==> src/rtl/eth_pkg.sv <==
// Shared Ethernet receive-path definitions: header/FCS lengths, broadcast
// address and the parser FSM state encoding.
package eth_pkg;

  localparam int          ETH_HDR_LEN   = 14;
  localparam int          ETH_FCS_LEN   = 4;
  localparam logic [47:0] ETH_BCAST_MAC = 48'hFFFF_FFFF_FFFF;

  typedef enum logic [1:0] {
    ST_HDR     = 2'd0,
    ST_PAYLOAD = 2'd1,
    ST_DROP    = 2'd2
  } eth_state_e;

endpackage

==> src/rtl/rx_fcs_strip.sv <==
// Trailing-FCS remover: holds the most recent ETH_FCS_LEN bytes so the
// frame tail never reaches the output, and drives a registered AXIS stage.
module rx_fcs_strip
  import eth_pkg::*;
(
  input  logic       clk,
  input  logic       reset_n,
  input  logic [7:0] s_data,
  input  logic       s_valid,
  input  logic       s_last,
  input  logic       s_user,
  output logic       buf_full,
  output logic [7:0] m_axis_tdata,
  output logic       m_axis_tvalid,
  output logic       m_axis_tlast,
  output logic       m_axis_tuser,
  input  logic       m_axis_tready
);

  localparam logic [2:0] FILL_MAX = 3'(ETH_FCS_LEN);

  // dly[0] is the newest byte, dly[ETH_FCS_LEN-1] the oldest
  logic [7:0] dly [ETH_FCS_LEN];
  logic [2:0] fill;

  assign buf_full = (fill == FILL_MAX);

  // Delay line shift and fill tracking; a last beat always empties the line
  always_ff @(posedge clk) begin
    if (!reset_n) begin
      fill <= '0;
      for (int i = 0; i < ETH_FCS_LEN; i++) dly[i] <= '0;
    end else if (s_valid) begin
      dly[0] <= s_data;
      for (int i = 1; i < ETH_FCS_LEN; i++) dly[i] <= dly[i-1];
      if (s_last)
        fill <= '0;
      else if (!buf_full)
        fill <= fill + 3'd1;
    end
  end

  // Output register: loaded with the displaced oldest byte once the line is full.
  // The caller only presents s_valid with a full line when this slot is free.
  always_ff @(posedge clk) begin
    if (!reset_n) begin
      m_axis_tdata  <= '0;
      m_axis_tvalid <= 1'b0;
      m_axis_tlast  <= 1'b0;
      m_axis_tuser  <= 1'b0;
    end else begin
      if (m_axis_tvalid && m_axis_tready)
        m_axis_tvalid <= 1'b0;
      if (s_valid && buf_full) begin
        m_axis_tdata  <= dly[ETH_FCS_LEN-1];
        m_axis_tvalid <= 1'b1;
        m_axis_tlast  <= s_last;
        m_axis_tuser  <= s_last && s_user;
      end
    end
  end

endmodule

==> src/rtl/rx_eth_hdr_parser.sv <==
// Ethernet receive header parser: captures DA/SA/EtherType, filters on the
// destination address, strips header and FCS, and keeps frame statistics.
module rx_eth_hdr_parser
  import eth_pkg::*;
#(
  parameter logic [47:0] LOCAL_MAC = 48'h000A35000001,
  parameter bit          PROMISC   = 1'b0
) (
  input  logic        clk,
  input  logic        reset_n,
  input  logic [7:0]  s_axis_tdata,
  input  logic        s_axis_tvalid,
  input  logic        s_axis_tlast,
  input  logic        s_axis_tuser,
  output logic        s_axis_tready,
  output logic [7:0]  m_axis_tdata,
  output logic        m_axis_tvalid,
  output logic        m_axis_tlast,
  output logic        m_axis_tuser,
  input  logic        m_axis_tready,
  output logic [47:0] m_hdr_dst_mac,
  output logic [47:0] m_hdr_src_mac,
  output logic [15:0] m_hdr_ethertype,
  output logic        m_hdr_valid,
  output logic [15:0] stat_drop_cnt,
  output logic [15:0] stat_err_cnt,
  output logic [15:0] stat_runt_cnt
);

  localparam logic [3:0] HDR_LAST = 4'(ETH_HDR_LEN - 1);

  eth_state_e  state, state_nxt;
  logic [3:0]  hdr_cnt;
  logic        run;
  logic [47:0] dst_sh, src_sh;
  logic [7:0]  type_hi;
  logic        s_fire;
  logic        hdr_last_byte;
  logic        hdr_pass;
  logic        buf_full;

  function automatic logic [15:0] sat_inc(input logic [15:0] v);
    return (v == 16'hFFFF) ? v : v + 16'd1;
  endfunction

  assign s_fire        = s_axis_tvalid && s_axis_tready;
  assign hdr_last_byte = (hdr_cnt == HDR_LAST);
  assign hdr_pass      = PROMISC || (dst_sh == LOCAL_MAC) || (dst_sh == ETH_BCAST_MAC);

  // State register; run holds the input port closed for the cycle after reset
  always_ff @(posedge clk) begin
    if (!reset_n) begin
      state <= ST_HDR;
      run   <= 1'b0;
    end else begin
      state <= state_nxt;
      run   <= 1'b1;
    end
  end

  // Next-state: header completion decides PAYLOAD/DROP, any last beat returns to HDR
  always_comb begin
    state_nxt = state;
    case (state)
      ST_HDR: begin
        if (s_fire && !s_axis_tlast && hdr_last_byte)
          state_nxt = hdr_pass ? ST_PAYLOAD : ST_DROP;
      end
      ST_PAYLOAD, ST_DROP: begin
        if (s_fire && s_axis_tlast)
          state_nxt = ST_HDR;
      end
      default: state_nxt = ST_HDR;
    endcase
  end

  // Input backpressure: only the payload path can stall, when the delay line
  // is full and the output register is still holding an unaccepted beat
  always_comb begin
    s_axis_tready = 1'b0;
    if (run) begin
      case (state)
        ST_PAYLOAD: s_axis_tready = !buf_full || !m_axis_tvalid || m_axis_tready;
        default:    s_axis_tready = 1'b1;
      endcase
    end
  end

  // Header byte counter and shadow capture of DA, SA and EtherType high byte
  always_ff @(posedge clk) begin
    if (!reset_n) begin
      hdr_cnt <= '0;
      dst_sh  <= '0;
      src_sh  <= '0;
      type_hi <= '0;
    end else if (state == ST_HDR && s_fire) begin
      if (s_axis_tlast || hdr_last_byte)
        hdr_cnt <= '0;
      else
        hdr_cnt <= hdr_cnt + 4'd1;
      if (hdr_cnt < 4'd6)
        dst_sh <= {dst_sh[39:0], s_axis_tdata};
      else if (hdr_cnt < 4'd12)
        src_sh <= {src_sh[39:0], s_axis_tdata};
      else if (hdr_cnt == 4'd12)
        type_hi <= s_axis_tdata;
    end
  end

  // Published header fields: updated only when a complete header passes the filter
  always_ff @(posedge clk) begin
    if (!reset_n) begin
      m_hdr_dst_mac   <= '0;
      m_hdr_src_mac   <= '0;
      m_hdr_ethertype <= '0;
      m_hdr_valid     <= 1'b0;
    end else begin
      m_hdr_valid <= 1'b0;
      if (state == ST_HDR && s_fire && !s_axis_tlast && hdr_last_byte && hdr_pass) begin
        m_hdr_dst_mac   <= dst_sh;
        m_hdr_src_mac   <= src_sh;
        m_hdr_ethertype <= {type_hi, s_axis_tdata};
        m_hdr_valid     <= 1'b1;
      end
    end
  end

  // Frame statistics, each saturating
  always_ff @(posedge clk) begin
    if (!reset_n) begin
      stat_drop_cnt <= '0;
      stat_err_cnt  <= '0;
      stat_runt_cnt <= '0;
    end else if (s_fire) begin
      case (state)
        ST_HDR: begin
          if (s_axis_tlast)
            stat_runt_cnt <= sat_inc(stat_runt_cnt);
          else if (hdr_last_byte && !hdr_pass)
            stat_drop_cnt <= sat_inc(stat_drop_cnt);
        end
        ST_PAYLOAD: begin
          if (s_axis_tlast && !buf_full)
            stat_runt_cnt <= sat_inc(stat_runt_cnt);
          if (s_axis_tlast && s_axis_tuser)
            stat_err_cnt <= sat_inc(stat_err_cnt);
        end
        default: ;
      endcase
    end
  end

  rx_fcs_strip u_fcs_strip (
    .clk           (clk),
    .reset_n       (reset_n),
    .s_data        (s_axis_tdata),
    .s_valid       (s_fire && (state == ST_PAYLOAD)),
    .s_last        (s_axis_tlast),
    .s_user        (s_axis_tuser),
    .buf_full      (buf_full),
    .m_axis_tdata  (m_axis_tdata),
    .m_axis_tvalid (m_axis_tvalid),
    .m_axis_tlast  (m_axis_tlast),
    .m_axis_tuser  (m_axis_tuser),
    .m_axis_tready (m_axis_tready)
  );

endmodule

==> config.mk <==
export PLATFORM = ihp-sg13g2
export DESIGN_NAME = rx_eth_hdr_parser
export DESIGN_NICKNAME = d
export VERILOG_FILES = /design/src/rtl/eth_pkg.sv /design/src/rtl/rx_fcs_strip.sv /design/src/rtl/rx_eth_hdr_parser.sv
export SDC_FILE = /design/constraint.sdc
export NUM_CORES = 1
export LEC_CHECK = 0
export CAP_MARGIN = 25
export CORE_ASPECT_RATIO = 1.5
export CORE_UTILIZATION = 65
export CTS_CLUSTER_DIAMETER = 60
export DETAILED_ROUTE_END_ITERATION = 6
export DONT_BUFFER_PORTS = 1
export GPL_TIMING_DRIVEN = 0
export MAX_ROUTING_LAYER = Metal4
export PLACE_DENSITY = 0.91
export SLEW_MARGIN = 20
export SYNTH_ARGS = -nofsm -noshare
export SYNTH_HDL_FRONTEND = slang
export SYNTH_SLANG_ARGS = --single-unit
==> constraint.sdc <==
create_clock -name clk -period 3.36 [get_ports clk]
set_input_delay 0.504 -clock clk [delete_from_list [all_inputs] [get_ports clk]]
set_output_delay 0.504 -clock clk [all_outputs]
set_load 0.02 [all_outputs]
==> ihp-sg13g2_excerpts/config.mk <==
# Excerpt of ihp-sg13g2/config.mk
# The design's config.mk overrides what is set with ?=.
export DONT_USE_CELLS += \
sg13g2_lgcp_1 \
sg13g2_sighold \
sg13g2_slgcp_1 \
sg13g2_dfrbp_2
export IO_PLACER_V ?= Metal2
export IO_PLACER_H ?= Metal3
export MIN_ROUTING_LAYER    ?= Metal2
export MAX_ROUTING_LAYER    ?= Metal5
==> ihp-sg13g2_excerpts/tech.lef <==
# Excerpt of ihp-sg13g2/lef/sg13g2_tech.lef
LAYER Metal1
  TYPE ROUTING ;
  DIRECTION HORIZONTAL ;
  PITCH 0.42 ;
  WIDTH 0.16 ;
END Metal1
LAYER Metal2
  TYPE ROUTING ;
  DIRECTION VERTICAL ;
  PITCH 0.48 ;
  WIDTH 0.20 ;
END Metal2
LAYER Metal3
  TYPE ROUTING ;
  DIRECTION HORIZONTAL ;
  PITCH 0.42 ;
  WIDTH 0.20 ;
END Metal3
LAYER Metal4
  TYPE ROUTING ;
  DIRECTION VERTICAL ;
  PITCH 0.48 ;
  WIDTH 0.20 ;
END Metal4
LAYER Metal5
  TYPE ROUTING ;
  DIRECTION HORIZONTAL ;
  PITCH 0.42 ;
  WIDTH 0.20 ;
END Metal5
# Excerpt of ihp-sg13g2/lef/sg13g2_stdcell.lef
SITE CoreSite
  CLASS CORE ;
  SIZE 0.48 BY 3.78 ;
END CoreSite
==> ihp-sg13g2_excerpts/setRC.tcl <==
# Excerpt of ihp-sg13g2/setRC.tcl
# Resistance in kohm and capacitance in pF, per um of wire. Final timing uses extracted values instead.
set_layer_rc -layer Metal2 -resistance 2.53519E-03 -capacitance 1.69121E-04
set_layer_rc -layer Metal3 -resistance 1.54329E-03 -capacitance 1.82832E-04
set_layer_rc -layer Metal4 -resistance 6.31424E-04 -capacitance 1.66454E-04
set_layer_rc -layer Metal5 -resistance 6.84051E-04 -capacitance 8.57431E-05
set_wire_rc -signal -resistance 2.07259E-03 -capacitance 1.73072E-04
set_wire_rc -clock -resistance 2.48603E-03 -capacitance 1.44812E-04
==> ihp-sg13g2_excerpts/cells.lib <==
/* Excerpt of the cell library that the flow read, with its values unchanged. It holds, for a
   selection of cell families, the type with the most instances after synthesis of run 1. It also
   covers part of the worst setup path after synthesis of run 1. Delay tables are given for some
   arcs of that path, cut to the rows and columns near its slews and loads. Of an arc's conditions,
   only those that set its delay on the path are kept. Other cells, attributes and tables are
   omitted. */
/* ihp-sg13g2/lib/sg13g2_stdcell_typ_1p20V_25C.lib */
library (sg13g2_stdcell_typ_1p20V_25C) {
  delay_model : table_lookup;
  capacitive_load_unit (1,pf);
  leakage_power_unit : "1pW";
  time_unit : "1ns";
  voltage_unit : "1V";
  nom_temperature : 25;
  nom_voltage : 1.2;
  operating_conditions (sg13g2_stdcell_typ_1p20V_25C) {
    process : 1;
    temperature : 25;
    voltage : 1.2;
  }
  lu_table_template (TIMING_DELAY_7x7ds1) {
    variable_1 : input_net_transition;
    variable_2 : total_output_net_capacitance;
  }
  cell (sg13g2_a21oi_1) {
    area : 9.072;
    cell_leakage_power : 114.477;
    pin (Y) {
      direction : "output";
      function : "!((A1*A2)+B1)";
    }
    pin (A1) {
      direction : "input";
      capacitance : 0.00301392;
    }
    pin (A2) {
      direction : "input";
      capacitance : 0.00304949;
    }
    pin (B1) {
      direction : "input";
      capacitance : 0.00287829;
    }
  }
  cell (sg13g2_and2_1) {
    area : 9.072;
    pin (X) {
      direction : "output";
      function : "(A*B)";
      timing () {
        related_pin : "B";
        timing_sense : positive_unate;
        timing_type : combinational;
        cell_rise (TIMING_DELAY_7x7ds1) {
          index_1 ("0.0186, 0.0966, 0.174");
          index_2 ("0.001, 0.0234");
          values ( \
            "0.0708644, 0.139707", \
            "0.101782, 0.171414", \
            "0.12286, 0.19369" \
          );
        }
      }
    }
    pin (A) {
      direction : "input";
      capacitance : 0.00254256;
    }
    pin (B) {
      direction : "input";
      capacitance : 0.00253612;
    }
  }
  cell (sg13g2_buf_1) {
    area : 7.2576;
    pin (X) {
      direction : "output";
      function : "A";
      timing () {
        related_pin : "A";
        timing_sense : positive_unate;
        timing_type : combinational;
        cell_fall (TIMING_DELAY_7x7ds1) {
          index_1 ("0.0186, 0.0966");
          index_2 ("0.001, 0.0234, 0.039");
          values ( \
            "0.0526983, 0.107891, 0.142774", \
            "0.0854813, 0.142136, 0.177085" \
          );
        }
      }
    }
    pin (A) {
      direction : "input";
      capacitance : 0.00226339;
    }
  }
  cell (sg13g2_buf_2) {
    area : 9.072;
    pin (X) {
      direction : "output";
      function : "A";
      timing () {
        related_pin : "A";
        timing_sense : positive_unate;
        timing_type : combinational;
        cell_fall (TIMING_DELAY_7x7ds1) {
          index_1 ("0.0186, 0.0966");
          index_2 ("0.001, 0.0468, 0.078");
          values ( \
            "0.0610477, 0.122568, 0.157706", \
            "0.0973287, 0.160149, 0.195372" \
          );
        }
      }
    }
    pin (A) {
      direction : "input";
      capacitance : 0.00261926;
    }
  }
  cell (sg13g2_dfrbpq_1) {
    area : 48.9888;
    cell_leakage_power : 510.516;
    pin (Q) {
      direction : "output";
      function : "IQ";
    }
    pin (CLK) {
      direction : "input";
      capacitance : 0.00276968;
    }
    pin (D) {
      direction : "input";
      capacitance : 0.00141962;
    }
    pin (RESET_B) {
      direction : "input";
      capacitance : 0.00508666;
    }
    ff (IQ,IQN) {
      clear : "RESET_B'";
      clocked_on : "CLK";
      next_state : "D";
    }
  }
  cell (sg13g2_mux2_1) {
    area : 18.144;
    pin (X) {
      direction : "output";
      function : "(!S*A0)+(S*A1)";
      timing () {
        related_pin : "S";
        timing_sense : negative_unate;
        timing_type : combinational;
        when : "(A0 * !A1)";
        cell_rise (TIMING_DELAY_7x7ds1) {
          index_1 ("0.0186, 0.0966");
          index_2 ("0.001, 0.0234");
          values ( \
            "0.115562, 0.184804", \
            "0.148863, 0.218209" \
          );
        }
      }
    }
    pin (A0) {
      direction : "input";
      capacitance : 0.00278055;
    }
    pin (A1) {
      direction : "input";
      capacitance : 0.00288461;
    }
    pin (S) {
      direction : "input";
      capacitance : 0.00505031;
    }
  }
  cell (sg13g2_nand2_1) {
    area : 7.2576;
    cell_leakage_power : 81.2456;
    pin (Y) {
      direction : "output";
      function : "!(A*B)";
      timing () {
        related_pin : "B";
        timing_sense : negative_unate;
        timing_type : combinational;
        cell_fall (TIMING_DELAY_7x7ds1) {
          index_1 ("0.0186, 0.0966");
          index_2 ("0.001, 0.0234");
          values ( \
            "0.0350609, 0.128175", \
            "0.0596944, 0.16506" \
          );
        }
      }
    }
    pin (A) {
      direction : "input";
      capacitance : 0.00288593;
    }
    pin (B) {
      direction : "input";
      capacitance : 0.00297812;
    }
  }
  cell (sg13g2_nand2b_1) {
    area : 9.072;
    pin (Y) {
      direction : "output";
      function : "!(!A_N*B)";
      timing () {
        related_pin : "A_N";
        timing_sense : positive_unate;
        timing_type : combinational;
        cell_fall (TIMING_DELAY_7x7ds1) {
          index_1 ("0.0186, 0.0966");
          index_2 ("0.001, 0.0234, 0.039");
          values ( \
            "0.0626503, 0.158686, 0.222765", \
            "0.0948581, 0.191487, 0.25572" \
          );
        }
      }
    }
    pin (A_N) {
      direction : "input";
      capacitance : 0.00224218;
    }
    pin (B) {
      direction : "input";
      capacitance : 0.00302537;
    }
  }
  cell (sg13g2_or3_1) {
    area : 12.7008;
    pin (X) {
      direction : "output";
      function : "(A+B+C)";
      timing () {
        related_pin : "C";
        timing_sense : positive_unate;
        timing_type : combinational;
        cell_fall (TIMING_DELAY_7x7ds1) {
          index_1 ("0.0186, 0.0966");
          index_2 ("0.001, 0.0234, 0.039");
          values ( \
            "0.11264, 0.18736, 0.225768", \
            "0.141305, 0.216676, 0.254781" \
          );
        }
      }
    }
    pin (A) {
      direction : "input";
      capacitance : 0.00259423;
    }
    pin (B) {
      direction : "input";
      capacitance : 0.00252763;
    }
    pin (C) {
      direction : "input";
      capacitance : 0.00240308;
    }
  }
}
## After elaboration in Yosys (flattened, before gate mapping)

Memory sizes are Yosys's and may differ from the RTL's. A register that Yosys moved wholly into a read port is not among the register bits.
Cells that the tools add are included.
W data, S select, Z words.

- Register bits after elaboration: 278
- RAM bits: 32
- Bits of input ports: 14
- Word-level logic and storage cells: 109
- Memories: 1

Memory list:

| memory | words | bits a word | rd ports | clocked after memory_dff | wr ports | RTL line | source |
|---|---|---|---|---|---|---|---|
| u_fcs_strip.dly | 4 | 8 | 4 | 1 | 4 | rx_fcs_strip.sv:23 | `logic [7:0] dly [ETH_FCS_LEN];` |

- Add/subtract/negate cells: 5
- Order comparisons: 2
- Eq/ne operators: 15
- Multiplexer cells: 25
- Bitwise gates (word level): 9
- Reduce and logical (&&, ||, !) cells: 35

Operator list:

| cell | count |
|---|---|
| $add A16 B1 Y16 const B | 3 |
| $eq A16 B16 Y1 const B | 3 |
| $eq A48 B36 Y1 const B | 1 |
| $eq A48 B48 Y1 const B | 1 |
| $mux W16 | 3 |
| $mux W8 | 4 |
| $pmux W16 S2 | 1 |
| $logic_and A1 B1 Y1 | 14 |
| $reduce_and A4 Y1 | 3 |
| $mux W1 | 10 |
| $ne A2 B2 Y1 const B | 5 |
| $eq A4 B4 Y1 const B | 2 |
| $mux W2 | 3 |
| $mux W3 | 2 |
| $reduce_and A2 Y1 | 3 |
| $logic_not A1 Y1 | 5 |
| $not A1 Y1 | 5 |
| $reduce_and A5 Y1 | 1 |
| $add A4 B1 Y4 const B | 1 |
| $logic_or A1 B1 Y1 | 4 |
| $lt A4 B3 Y1 const B | 1 |
| $lt A4 B4 Y1 const B | 1 |
| $mux W4 | 1 |
| $or A1 B1 Y1 | 4 |
| 9 further kinds | 10 |

## Logic depth before layout (Yosys ltp)

Gate-level depths: netlist of run 1.

- Word-level depth: 12
- Depth in mapped cells: 10

## Modules after synthesis

Synthesis of run 1 repeated with hierarchy kept, for this count alone.

- Cell total of the unflattened synthesis: 1485
- Area, all modules: 26114.5 µm²

Modules (own cells, without submodules):

| module | times used | cells an instance | area each (µm²) |
|---|---|---|---|
| rx_eth_hdr_parser | 1 | 1278 | 22542.1 |
| rx_fcs_strip | 1 | 207 | 3572.5 |

## Least setup slack after synthesis of run 1

Ideal clock, no wire load.

- Path type: input-to-reg
- Start: input s_axis_tvalid
- End: register dst_sh[31]
- Setup time: 0.117 ns
- Data arrival time: 1.481 ns
- Data required time: 3.243 ns
- Setup slack: 1.762 ns
- Cell stages on the path: 9
- Cells stage by stage: nand2_1 or3_1 buf_2 nand2b_1 buf_1 buf_2 buf_2 mux2_1 and2_1

- Cells in the longest elaborated chain, start to end: 3

RTL lines:

| what | RTL line | source |
|---|---|---|
| start, declared | rx_eth_hdr_parser.sv:12 | `input logic s_axis_tvalid,` |
| $logic_and A1 B1 Y1 | rx_eth_hdr_parser.sv:46 | `assign s_fire = s_axis_tvalid && s_axis_tready;` |
| $logic_and A1 B1 Y1 | rx_eth_hdr_parser.sv:96 | `end else if (state == ST_HDR && s_fire) begin` |
| $reduce_and A2 Y1 (no line) | n/a |  |
| end signal, assigned | rx_eth_hdr_parser.sv:102 | `dst_sh <= {dst_sh[39:0], s_axis_tdata};` |
| end, declared | rx_eth_hdr_parser.sv:35 | `logic [47:0] dst_sh, src_sh;` |

No other way between the ends.
A chain may end at the register's enable or synchronous reset.

## Worst setup path in the final report of run 1

- Start: register dst_sh[43]
- End: register m_hdr_src_mac[44]

- Cells in the longest elaborated chain, start to end: 3
- Elaborated cells on any way between the ends: 4
- Those cells by class: eq/ne (2); reduce/logical (2)

RTL lines:

| what | RTL line | source |
|---|---|---|
| $eq A48 B36 Y1 / $eq A48 B48 Y1 (equally long branches) | rx_eth_hdr_parser.sv:48 | `assign hdr_pass = PROMISC \|\| (dst_sh == LOCAL_MAC) \|\| (dst_sh == ETH_BCAST_MAC);` |
| $logic_or A1 B1 Y1 (*) | rx_eth_hdr_parser.sv:48 |  |
| $logic_and A1 B1 Y1 (*) | rx_eth_hdr_parser.sv:119 | `if (state == ST_HDR && s_fire && !s_axis_tlast && hdr_last_byte && hdr_pass) begin` |
| end signal, assigned | rx_eth_hdr_parser.sv:121 | `m_hdr_src_mac <= src_sh;` |
| end, declared | rx_eth_hdr_parser.sv:22 | `output logic [47:0] m_hdr_src_mac,` |

Every way passes the cells marked *; elsewhere a longest branch is shown, timed or not.

## The excerpt's cells in the synthesized netlist of run 1

Cells by type:

| cell | count | total area (µm²) |
|---|---|---|
| dfrbpq_1 | 318 | 15578.4 |
| nand2_1 | 235 | 1705.5 |
| a21oi_1 | 207 | 1877.9 |
| nand2b_1 | 150 | 1360.8 |
| and2_1 | 70 | 635.0 |
| buf_1 | 66 | 479.0 |
| mux2_1 | 62 | 1124.9 |
| buf_2 | 44 | 399.2 |
| or3_1 | 4 | 50.8 |
| types not in the excerpt (24) | 288 | 2835.8 |
| total | 1444 | 26047.4 |

## Cell delays on the worst setup path before layout of run 1

Ideal clock, no wire load.

- Path type: input-to-reg
- Arrival at the input port: 0.5040 ns

Arc by arc:

| cell | pins | transitions | slew at the input (ns) | load capacitance (pF) | cell delay (ns) | output arrival (ns) |
|---|---|---|---|---|---|---|
| nand2_1 | B->Y | rise->fall | 0.0000 | 0.0104 | 0.0672 | 0.5712 |
| or3_1 | C->X | fall->fall | 0.0759 | 0.0026 | 0.1390 | 0.7102 |
| buf_2 | A->X | fall->fall | 0.0334 | 0.0283 | 0.1048 | 0.8150 |
| nand2b_1 | A_N->Y | fall->fall | 0.0556 | 0.0022 | 0.0832 | 0.8982 |
| buf_1 | A->X | fall->fall | 0.0323 | 0.0070 | 0.0734 | 0.9716 |
| buf_2 | A->X | fall->fall | 0.0323 | 0.0452 | 0.1270 | 1.0986 |
| buf_2 | A->X | fall->fall | 0.0797 | 0.0500 | 0.1557 | 1.2543 |
| mux2_1 | S->X | fall->rise | 0.0872 | 0.0026 | 0.1498 | 1.4041 |
| and2_1 | B->X | rise->rise | 0.0320 | 0.0014 | 0.0774 | 1.4815 |

- Data arrival time: 1.4815 ns
- Data required time: 3.2432 ns
- Setup slack: 1.7617 ns

==> results.py, run 1 <==
metrics = {
    "clocking": {
        "cts_made_buffers": 49,
        "cts.htree.levels": 3,
        "cts_tree": "done",
        "path_clk_slew_ps": 30,
        "clk_path_buf_depth": 3,
        "cts_resized": 0,
        "insertion_delay_ps": 310,
        "cts.sinks": 318,
        "postCtsSetupRepairBufs": 0,
        "root_buffer": "buf_8",
        "cts_hold_buf": 0,
    },
    "routing": {
        "drt-metal2-wl_um": 30800,
        "dr_wl_metal3_um": 19200,
        "drtAntennaViolNets": 0,
        "dr_total_vias": 11423,
        "top_layer": "Metal4",
        "wl_per_cell_um": 28.2,
        "wl_um": 53700,
        "first_pass_iters": 4,
        "post-route-drc-count": 0,
        "metal4_length_um": 3660,
        "drt_iter0_drc": 799,
        "routed_via_density": 6.00,
    },
    "timing": {
        "finalSetupTns_ps": 0,
        "rsz0062_at_grt": "no",
        "fin_crit_sh_pct": 62.5,
        "hold_viol": 0,
        "worst_pin_slew_ps": 350,
        "drv_fanout": 0,
        "skew_ps": 12.5,
        "timing.fmax_mhz": 476,
        "finalMaxSlewViolations": 0,
        "slew_headroom_pct": 86.0,
        "period_needed_ps": 2100,
        "final-setup-viol-count": 0,
    },
    "power": {
        "pwr-share-seq_pct": 62.2,
        "power_density_nw_per_um2": 266,
        "power.total_uw": 8280,
        "peakVddDrop_mv": 10.3,
        "p_switching_uw": 1170,
        "p_leak_uw": 0.711,
        "intPower_uw": 7100,
        "comb_power_share_pct": 1.9,
        "switching_share_pct": 14.2,
        "p_clk_share_pct": 35.9,
    },
    "flow_run": {
        "max-cap-violations": 0,
    },
    "critical_path": {
        "path_class": "reg -> reg",
        "start_kind": "flop",
        "cp.required_ps": 3530,
        "critPathCaptureType": "flop",
        "critical_path_arrival_ps": 2270,
        "crit_fanout": 8,
    },
    "yosys": {
        "yosys.area_share.simple_pct": 21.5,
        "synthXorXnorAreaFrac_pct": 1.28,
        "synth_seq_cells": 318,
        "yosys.area.top_type_share_pct": 59.8,
        "synth.area.top_cells": "dfrbpq_1 (60%), a21oi_1 (7.2%), nand2_1 (6.5%)",
        "synth_mux_area_share_pct": 4.32,
        "synth.distinct_cells": 33,
        "avgSynthCellArea_um2": 18.0,
        "yosys_warnings": 1,
        "synthesis.area_um2": 26000,
        "synth.most_common_cell": "dfrbpq_1",
        "synth_cells": 1444,
        "synth_ff_type": "dfrbpq_1",
        "synth_compound_area_share_pct": 8.70,
        "synth_top_area_cell": "dfrbpq_1",
        "synthTopCellsByCount": "dfrbpq_1 (318), nand2_1 (235), a21oi_1 (207)",
        "synth_comb_area_leader": "simple AND/OR/NAND/NOR gates",
        "seq_area_frac_synth_pct": 59.8,
    },
    "final_layout": {
        "fill_cells": 1496,
        "area_delta_synth_final_pct": 19.2,
        "nets": 1917,
        "design_area_um2": 31100,
        "drive_gt1_share_pct": 5.57,
        "layout.cells.non_filler": 1905,
    },
    "placement": {
        "placed_cells": 1851,
        "hpwlAfterDp_um": 41600,
        "port_buffers": 0,
        "postPlaceCellArea_um2": 29000,
        "gp_congestion": 0.649,
    },
    "global_routing": {
        "grt_pass1_vias": 11137,
        "globalRouteOverflowTotal": 0,
        "grt_max_degree": 11,
        "antenna_found_initial": 1,
        "grt_pass1_wl_um": 81300,
        "track_usage_pct": 17.5,
    },
    "die": {
        "ios": 187,
        "core_um2": 39400,
        "dieArea_um2": 55600,
        "num_tap_cells": 0,
        "rows": 64,
        "die-height_um": 280,
        "die_w_um": 198,
        "initial_core_util_pct": 66.2,
    },
    "run_status": {
        "run_status": "complete, no violations",
    },
    "hold_path": {
        "worstHoldPathType": "in -> reg",
    },
}
[state kept, by name, indices dropped and copies added, names as in the netlist]
register	cells
m_hdr_valid	1
type_hi	8
hdr_cnt	4
m_hdr_dst_mac	48
u_fcs_strip.fill	3
u_fcs_strip.m_axis_tuser	1
stat_err_cnt	16
u_fcs_strip.dly	32
stat_runt_cnt	16
m_hdr_src_mac	48
m_hdr_ethertype	16
run	1
u_fcs_strip.m_axis_tdata	8
src_sh	48
dst_sh	48
u_fcs_strip.m_axis_tvalid	1
stat_drop_cnt	16
state	2
u_fcs_strip.m_axis_tlast	1
[cell usage in the layout, fill, tap and decap left out, types with 3 or more instances in the layout]
cell type  synthesis  final
and4_1             7      7
a22oi_1            3      3
xnor2_1           10     10
or2_1              4      4
buf_16             0     40
buf_2             44     44
nand2_1          235    235
mux2_1            62     62
buf_1             66    157
nor2b_1            6      6
nor3_1            21     21
nand4_1           24     24
or3_1              4      4
nor4_1            24     24
nor4_2             4      4
tiehi              1    318
inv_1             23     25
nor2_1            61     61
and2_1            70     70
a21oi_1          207    207
nand3_1           35     35
and3_1             4      4
xor2_1            13     13
o21ai_1           36     36
buf_8              4     13
nand2b_1         150    150
dfrbpq_1         318    318
[final timing paths]
kind                                  from           endpoint  slack [ps]  cells after the start
worst min-delay path               reset_n                run         230                      0
worst min register to register  src_sh[47]  m_hdr_src_mac[47]         290                      2
worst max-delay path            dst_sh[43]  m_hdr_src_mac[44]        1260                     11
worst max register to register  dst_sh[43]  m_hdr_src_mac[44]        1260                     11
[metal layers]
layer	track usage [%]	vias to the layer above
Metal5	-	-
Metal2	36.3	5225
Metal3	15.8	522
Metal1	-	5676
Metal4	0.932	0
[critical path, cell delays in order (launching register included)]
cell	delay (ps)
dfrbpq_1	190
nor4_1	220
and4_1	230
nand4_1	220
a21oi_2	140
buf_8	120
buf_8	80
buf_1	240
buf_2	170
buf_1	200
nand2_1	100
a21oi_1	80
[power by group through the flow]
| stage | registers [µW] | logic [µW] | clock network, µW |
|---|---|---|---|
| 2_1_floorplan | 5190 | 105 | 0 |
| 3_3_place_gp | 5190 | 130 | 0 |
| 3_5_place_dp | 5190 | 148 | 0 |
| 4_1_cts | 5150 | 149 | 2980 |
| 5_1_grt | 5140 | 178 | 3110 |
| 6_report | 5150 | 160 | 2970 |
[final cells by class]
cell class,instances,area (µm²),share of cell area (%)
diodes,2,10.9,0.0351
plain buffers,116,1000,3.22
clock buffers,49,2030,6.53
clock inverters,2,10.9,0.0351
inverters,23,125,0.403
multi-input cells,986,9340,30.1
flip-flops and latches,318,15600,50.2
tie cells,318,2310,7.43
repair buffers,91,660,2.13
[cell families after synthesis]
logic type	count (synthesis)
mux	62
simple gates	653
xor+xnor	23
buf+inv	139
compound gates	248
flops	318
other cells	1
[through the flow]
step	setup WS (ps)	hold slack, ps	utilization (%)
after floorplan	1760	273	-
after global placement	1440	278	72.0
after detailed placement	1100	281	73.7
after CTS	1280	209	78.8
after global routing	1150	194	78.9
final	1260	232	78.9
Note: power is estimated with default switching activity, not from simulation.
==> inputs of run 2 (changes only) <==
--- a/config.mk
+++ b/config.mk
@@ -5,15 +5,16 @@
 export SDC_FILE = /design/constraint.sdc
 export NUM_CORES = 1
 export LEC_CHECK = 0
+export ABC_AREA = 1
 export CAP_MARGIN = 25
 export CORE_ASPECT_RATIO = 1.5
-export CORE_UTILIZATION = 65
+export CORE_UTILIZATION = 55
 export CTS_CLUSTER_DIAMETER = 60
 export DETAILED_ROUTE_END_ITERATION = 6
 export DONT_BUFFER_PORTS = 1
 export GPL_TIMING_DRIVEN = 0
 export MAX_ROUTING_LAYER = Metal4
-export PLACE_DENSITY = 0.91
+export PLACE_DENSITY = 0.82
 export SLEW_MARGIN = 20
 export SYNTH_ARGS = -nofsm -noshare
 export SYNTH_HDL_FRONTEND = slang
==> constraint.sdc (replaced) <==
create_clock -name clk -period 1.7 [get_ports clk]
set_input_delay 0.255 -clock clk [delete_from_list [all_inputs] [get_ports clk]]
set_output_delay 0.255 -clock clk [all_outputs]
set_load 0.02 [all_outputs]
==> run 2 against run 1 <==
  * The flow now finishes with violations (negative setup slack)
  * Final area is 11% higher
  * Sequential share of layout area is 4.7 points lower
  * Hold slack worse by 150 ps
  * Die area is 12% higher
  * Clock skew is 3.4 ps lower
  * Combinational power grew to 3.2 times the previous value
  * Routed wire length is 21% higher
  * Count of clock-buffer cells in the layout stayed put
  * Core utilization is 3.2 points lower
  * Flip-flop and latch count stayed put
  * Critical path type unchanged
  * Critical endpoint is now stat_drop_cnt[9]
==> results.py, run 2 <==
metrics = {
    "run_status": {
        "run_status": "finished, violations left",
        "violations": "negative setup slack",
    },
    "critical_path": {
        "crit_fanout": 8,
        "cp_slowest_cell": "dfrbpq_2",
        "critPathBufInv": 4,
        "path_common_cell": "nand3_1",
        "cp_cell_sequence": "nand3_1 > nor2b_2 > nand3_1 > nor2b_2 > nand2_2 > nor3_2 > nand3_1 > nor3_2 > nand2b_1 > buf_8 > nand2_2 > buf_8 > buf_16 > buf_16 > nand2_1 > a21oi_2",
        "cp.required_ps": 1870,
        "critPathCaptureType": "flop",
        "path_delay_family": "simple AND/OR/NAND/NOR gates",
        "path_class": "reg -> reg",
        "start_kind": "flop",
        "slowest_delay_ps": 250,
        "critical_path_arrival_ps": 2210,
    },
    "final_layout": {
        "design_area_um2": 34400,
        "diodes": 0,
        "area_delta_synth_final_pct": 36.3,
        "drive_gt1_share_pct": 19.3,
        "final_common_cell": "tiehi",
        "nets": 2130,
        "layout.cells.non_filler": 2115,
        "final_cell_mix": "tiehi (318), dfrbpq_1 (291), o21ai_1 (229)",
    },
    "hold_path": {
        "worstHoldPathType": "in -> reg",
    },
    "yosys": {
        "synthesis.area_um2": 25200,
        "yosys.area.top_type_share_pct": 61.7,
        "synth_ff_type": "dfrbpq_1",
        "synthTopCellsByCount": "dfrbpq_1 (318), o21ai_1 (229), a21oi_1 (214)",
        "synth.distinct_cells": 28,
        "yosys_warnings": 1,
        "avgSynthCellArea_um2": 17.1,
        "synth.area.top_cells": "dfrbpq_1 (62%), o21ai_1 (8.2%), a21oi_1 (7.7%)",
        "seq_area_frac_synth_pct": 61.7,
        "synth_cells": 1476,
        "synth_seq_cells": 318,
        "synth.most_common_cell": "dfrbpq_1",
        "synth_top_area_cell": "dfrbpq_1",
    },
    "timing": {
        "worst_pin_slew_ps": 361,
        "finalWorstSetupSlack_ps": -339,
        "period_needed_ps": 2040,
        "finalMaxSlewViolations": 0,
        "fin_crit_sh_pct": 120,
        "hold_viol": 0,
        "rsz0062_at_grt": "yes",
        "drv_fanout": 0,
        "timing.fmax_mhz": 491,
        "skew_ps": 9.09,
        "final-setup-viol-count": 145,
        "slew_headroom_pct": 85.6,
    },
    "clocking": {
        "cts_tree": "done",
        "insertion_delay_ps": 310,
        "root_buffer": "buf_8",
        "cts_made_buffers": 49,
        "cts.sinks": 318,
        "cts.htree.levels": 3,
        "clk_path_buf_depth": 3,
        "path_clk_slew_ps": 30,
    },
    "routing": {
        "dr_wl_metal3_um": 23200,
        "drt-metal2-wl_um": 34800,
        "wl_per_cell_um": 30.6,
        "post-route-drc-count": 0,
        "first_pass_iters": 7,
        "wl_um": 64800,
        "drt_iter0_drc": 1032,
        "top_layer": "Metal4",
        "routed_via_density": 6.16,
        "drtAntennaViolNets": 0,
        "metal4_length_um": 6700,
        "dr_total_vias": 13038,
    },
    "placement": {
        "postPlaceCellArea_um2": 28200,
        "port_buffers": 0,
        "hpwlAfterDp_um": 40600,
        "placed_cells": 1886,
        "gp_congestion": 0.669,
    },
    "die": {
        "rows": 69,
        "die-height_um": 297,
        "dieArea_um2": 62400,
        "core_um2": 45400,
        "initial_core_util_pct": 55.5,
        "die_w_um": 210,
        "num_tap_cells": 0,
        "ios": 187,
    },
    "power": {
        "switching_share_pct": 15.3,
        "peakVddDrop_mv": 9.51,
        "pwr-share-seq_pct": 61.5,
        "p_switching_uw": 2560,
        "intPower_uw": 14200,
        "comb_power_share_pct": 3.1,
        "p_clk_share_pct": 35.4,
        "power_density_nw_per_um2": 487,
        "p_leak_uw": 0.991,
    },
    "global_routing": {
        "antenna_found_initial": 0,
        "globalRouteOverflowTotal": 0,
        "track_usage_pct": 16.3,
        "grt_pass1_wl_um": 85800,
        "grt_max_degree": 9,
        "grt_pass1_vias": 11822,
    },
    "flow_run": {
        "max-cap-violations": 0,
    },
}
run 2: worst paths after layout:
check / startpoint / slack [ps] / end / cells past startpoint
setup / recovery: stat_drop_cnt[0] / -340 / stat_drop_cnt[9] / 16
hold / removal: s_axis_tdata[3] / 80 / m_hdr_ethertype[3] / 2
setup reg to reg: stat_drop_cnt[0] / -340 / stat_drop_cnt[9] / 16
hold reg to reg: u_fcs_strip.dly[0][2] / 290 / u_fcs_strip.dly[0][2] / 2
run 2: through the flow:
| stage | setup TNS [ps] | hold slack (ps) | util [%] | total power [µW] | worst slack (ps) |
|---|---|---|---|---|---|
| finish | -14000 | 78.2 | 75.7 | 16800 | -339 |
| global route | -37640 | 47.9 | 75.7 | 17100 | -482 |
| CTS | -971 | 53.5 | 70.3 | 16600 | -79.1 |
| detailed placement | -133810 | 281 | 62.1 | 10800 | -847 |
| global placement | -63960 | 277 | 60.6 | 10700 | -491 |
| floorplan | -0.945 | 266 | - | 10600 | -0.945 |
run 2: metal layers:
metal / up-vias / global-route usage [%]
Metal4: 0 / 1.24
Metal1: 6104 / -
Metal2: 6102 / 32.5
Metal3: 832 / 15.4
Metal5: - / -
run 2: area by class of cell:
cell class	instances	area (µm²)
Sequential cell	318	15600
Fill cell	1657	11100
Multi-Input combinational cell	861	8520
Timing Repair Buffer	280	3450
Tie cell	318	2310
Clock buffer	49	2030
Buffer	91	1330
Inverter	197	1120
Clock inverter	1	7.26
run 2: power by group through the flow:
stage | sequential (µW) | combinational (µW) | clock (µW)
floorplan | 10400 | 279 | 0
detailed placement | 10400 | 387 | 0
CTS | 10300 | 406 | 5910
finish | 10300 | 513 | 5930
global route | 10300 | 561 | 6180
global placement | 10400 | 347 | 0
run 2: timing repair:
action                     in CTS  in global routing
hold buffers                    1                  0
cloned                          0                  0
hold endpoints to repair        1                  0
setup buffers                 150                 84
pin swaps                      36                 88
setup endpoints to repair     291                278
resized for setup             162                288
run 2: cell families (layout without fill, tap and decap cells):
| logic type | Yosys count | in the layout | share of synthesized area (%) |
|---|---|---|---|
| AO/OA/AOI/OAI | 443 | 443 | 15.9 |
| AND/OR/NAND/NOR | 392 | 392 | 13.2 |
| flip-flops | 318 | 318 | 61.7 |
| buffers and inverters | 296 | 618 | 7.64 |
| XOR/XNOR | 26 | 26 | 1.50 |
| other | 1 | 318 | 0.0288 |
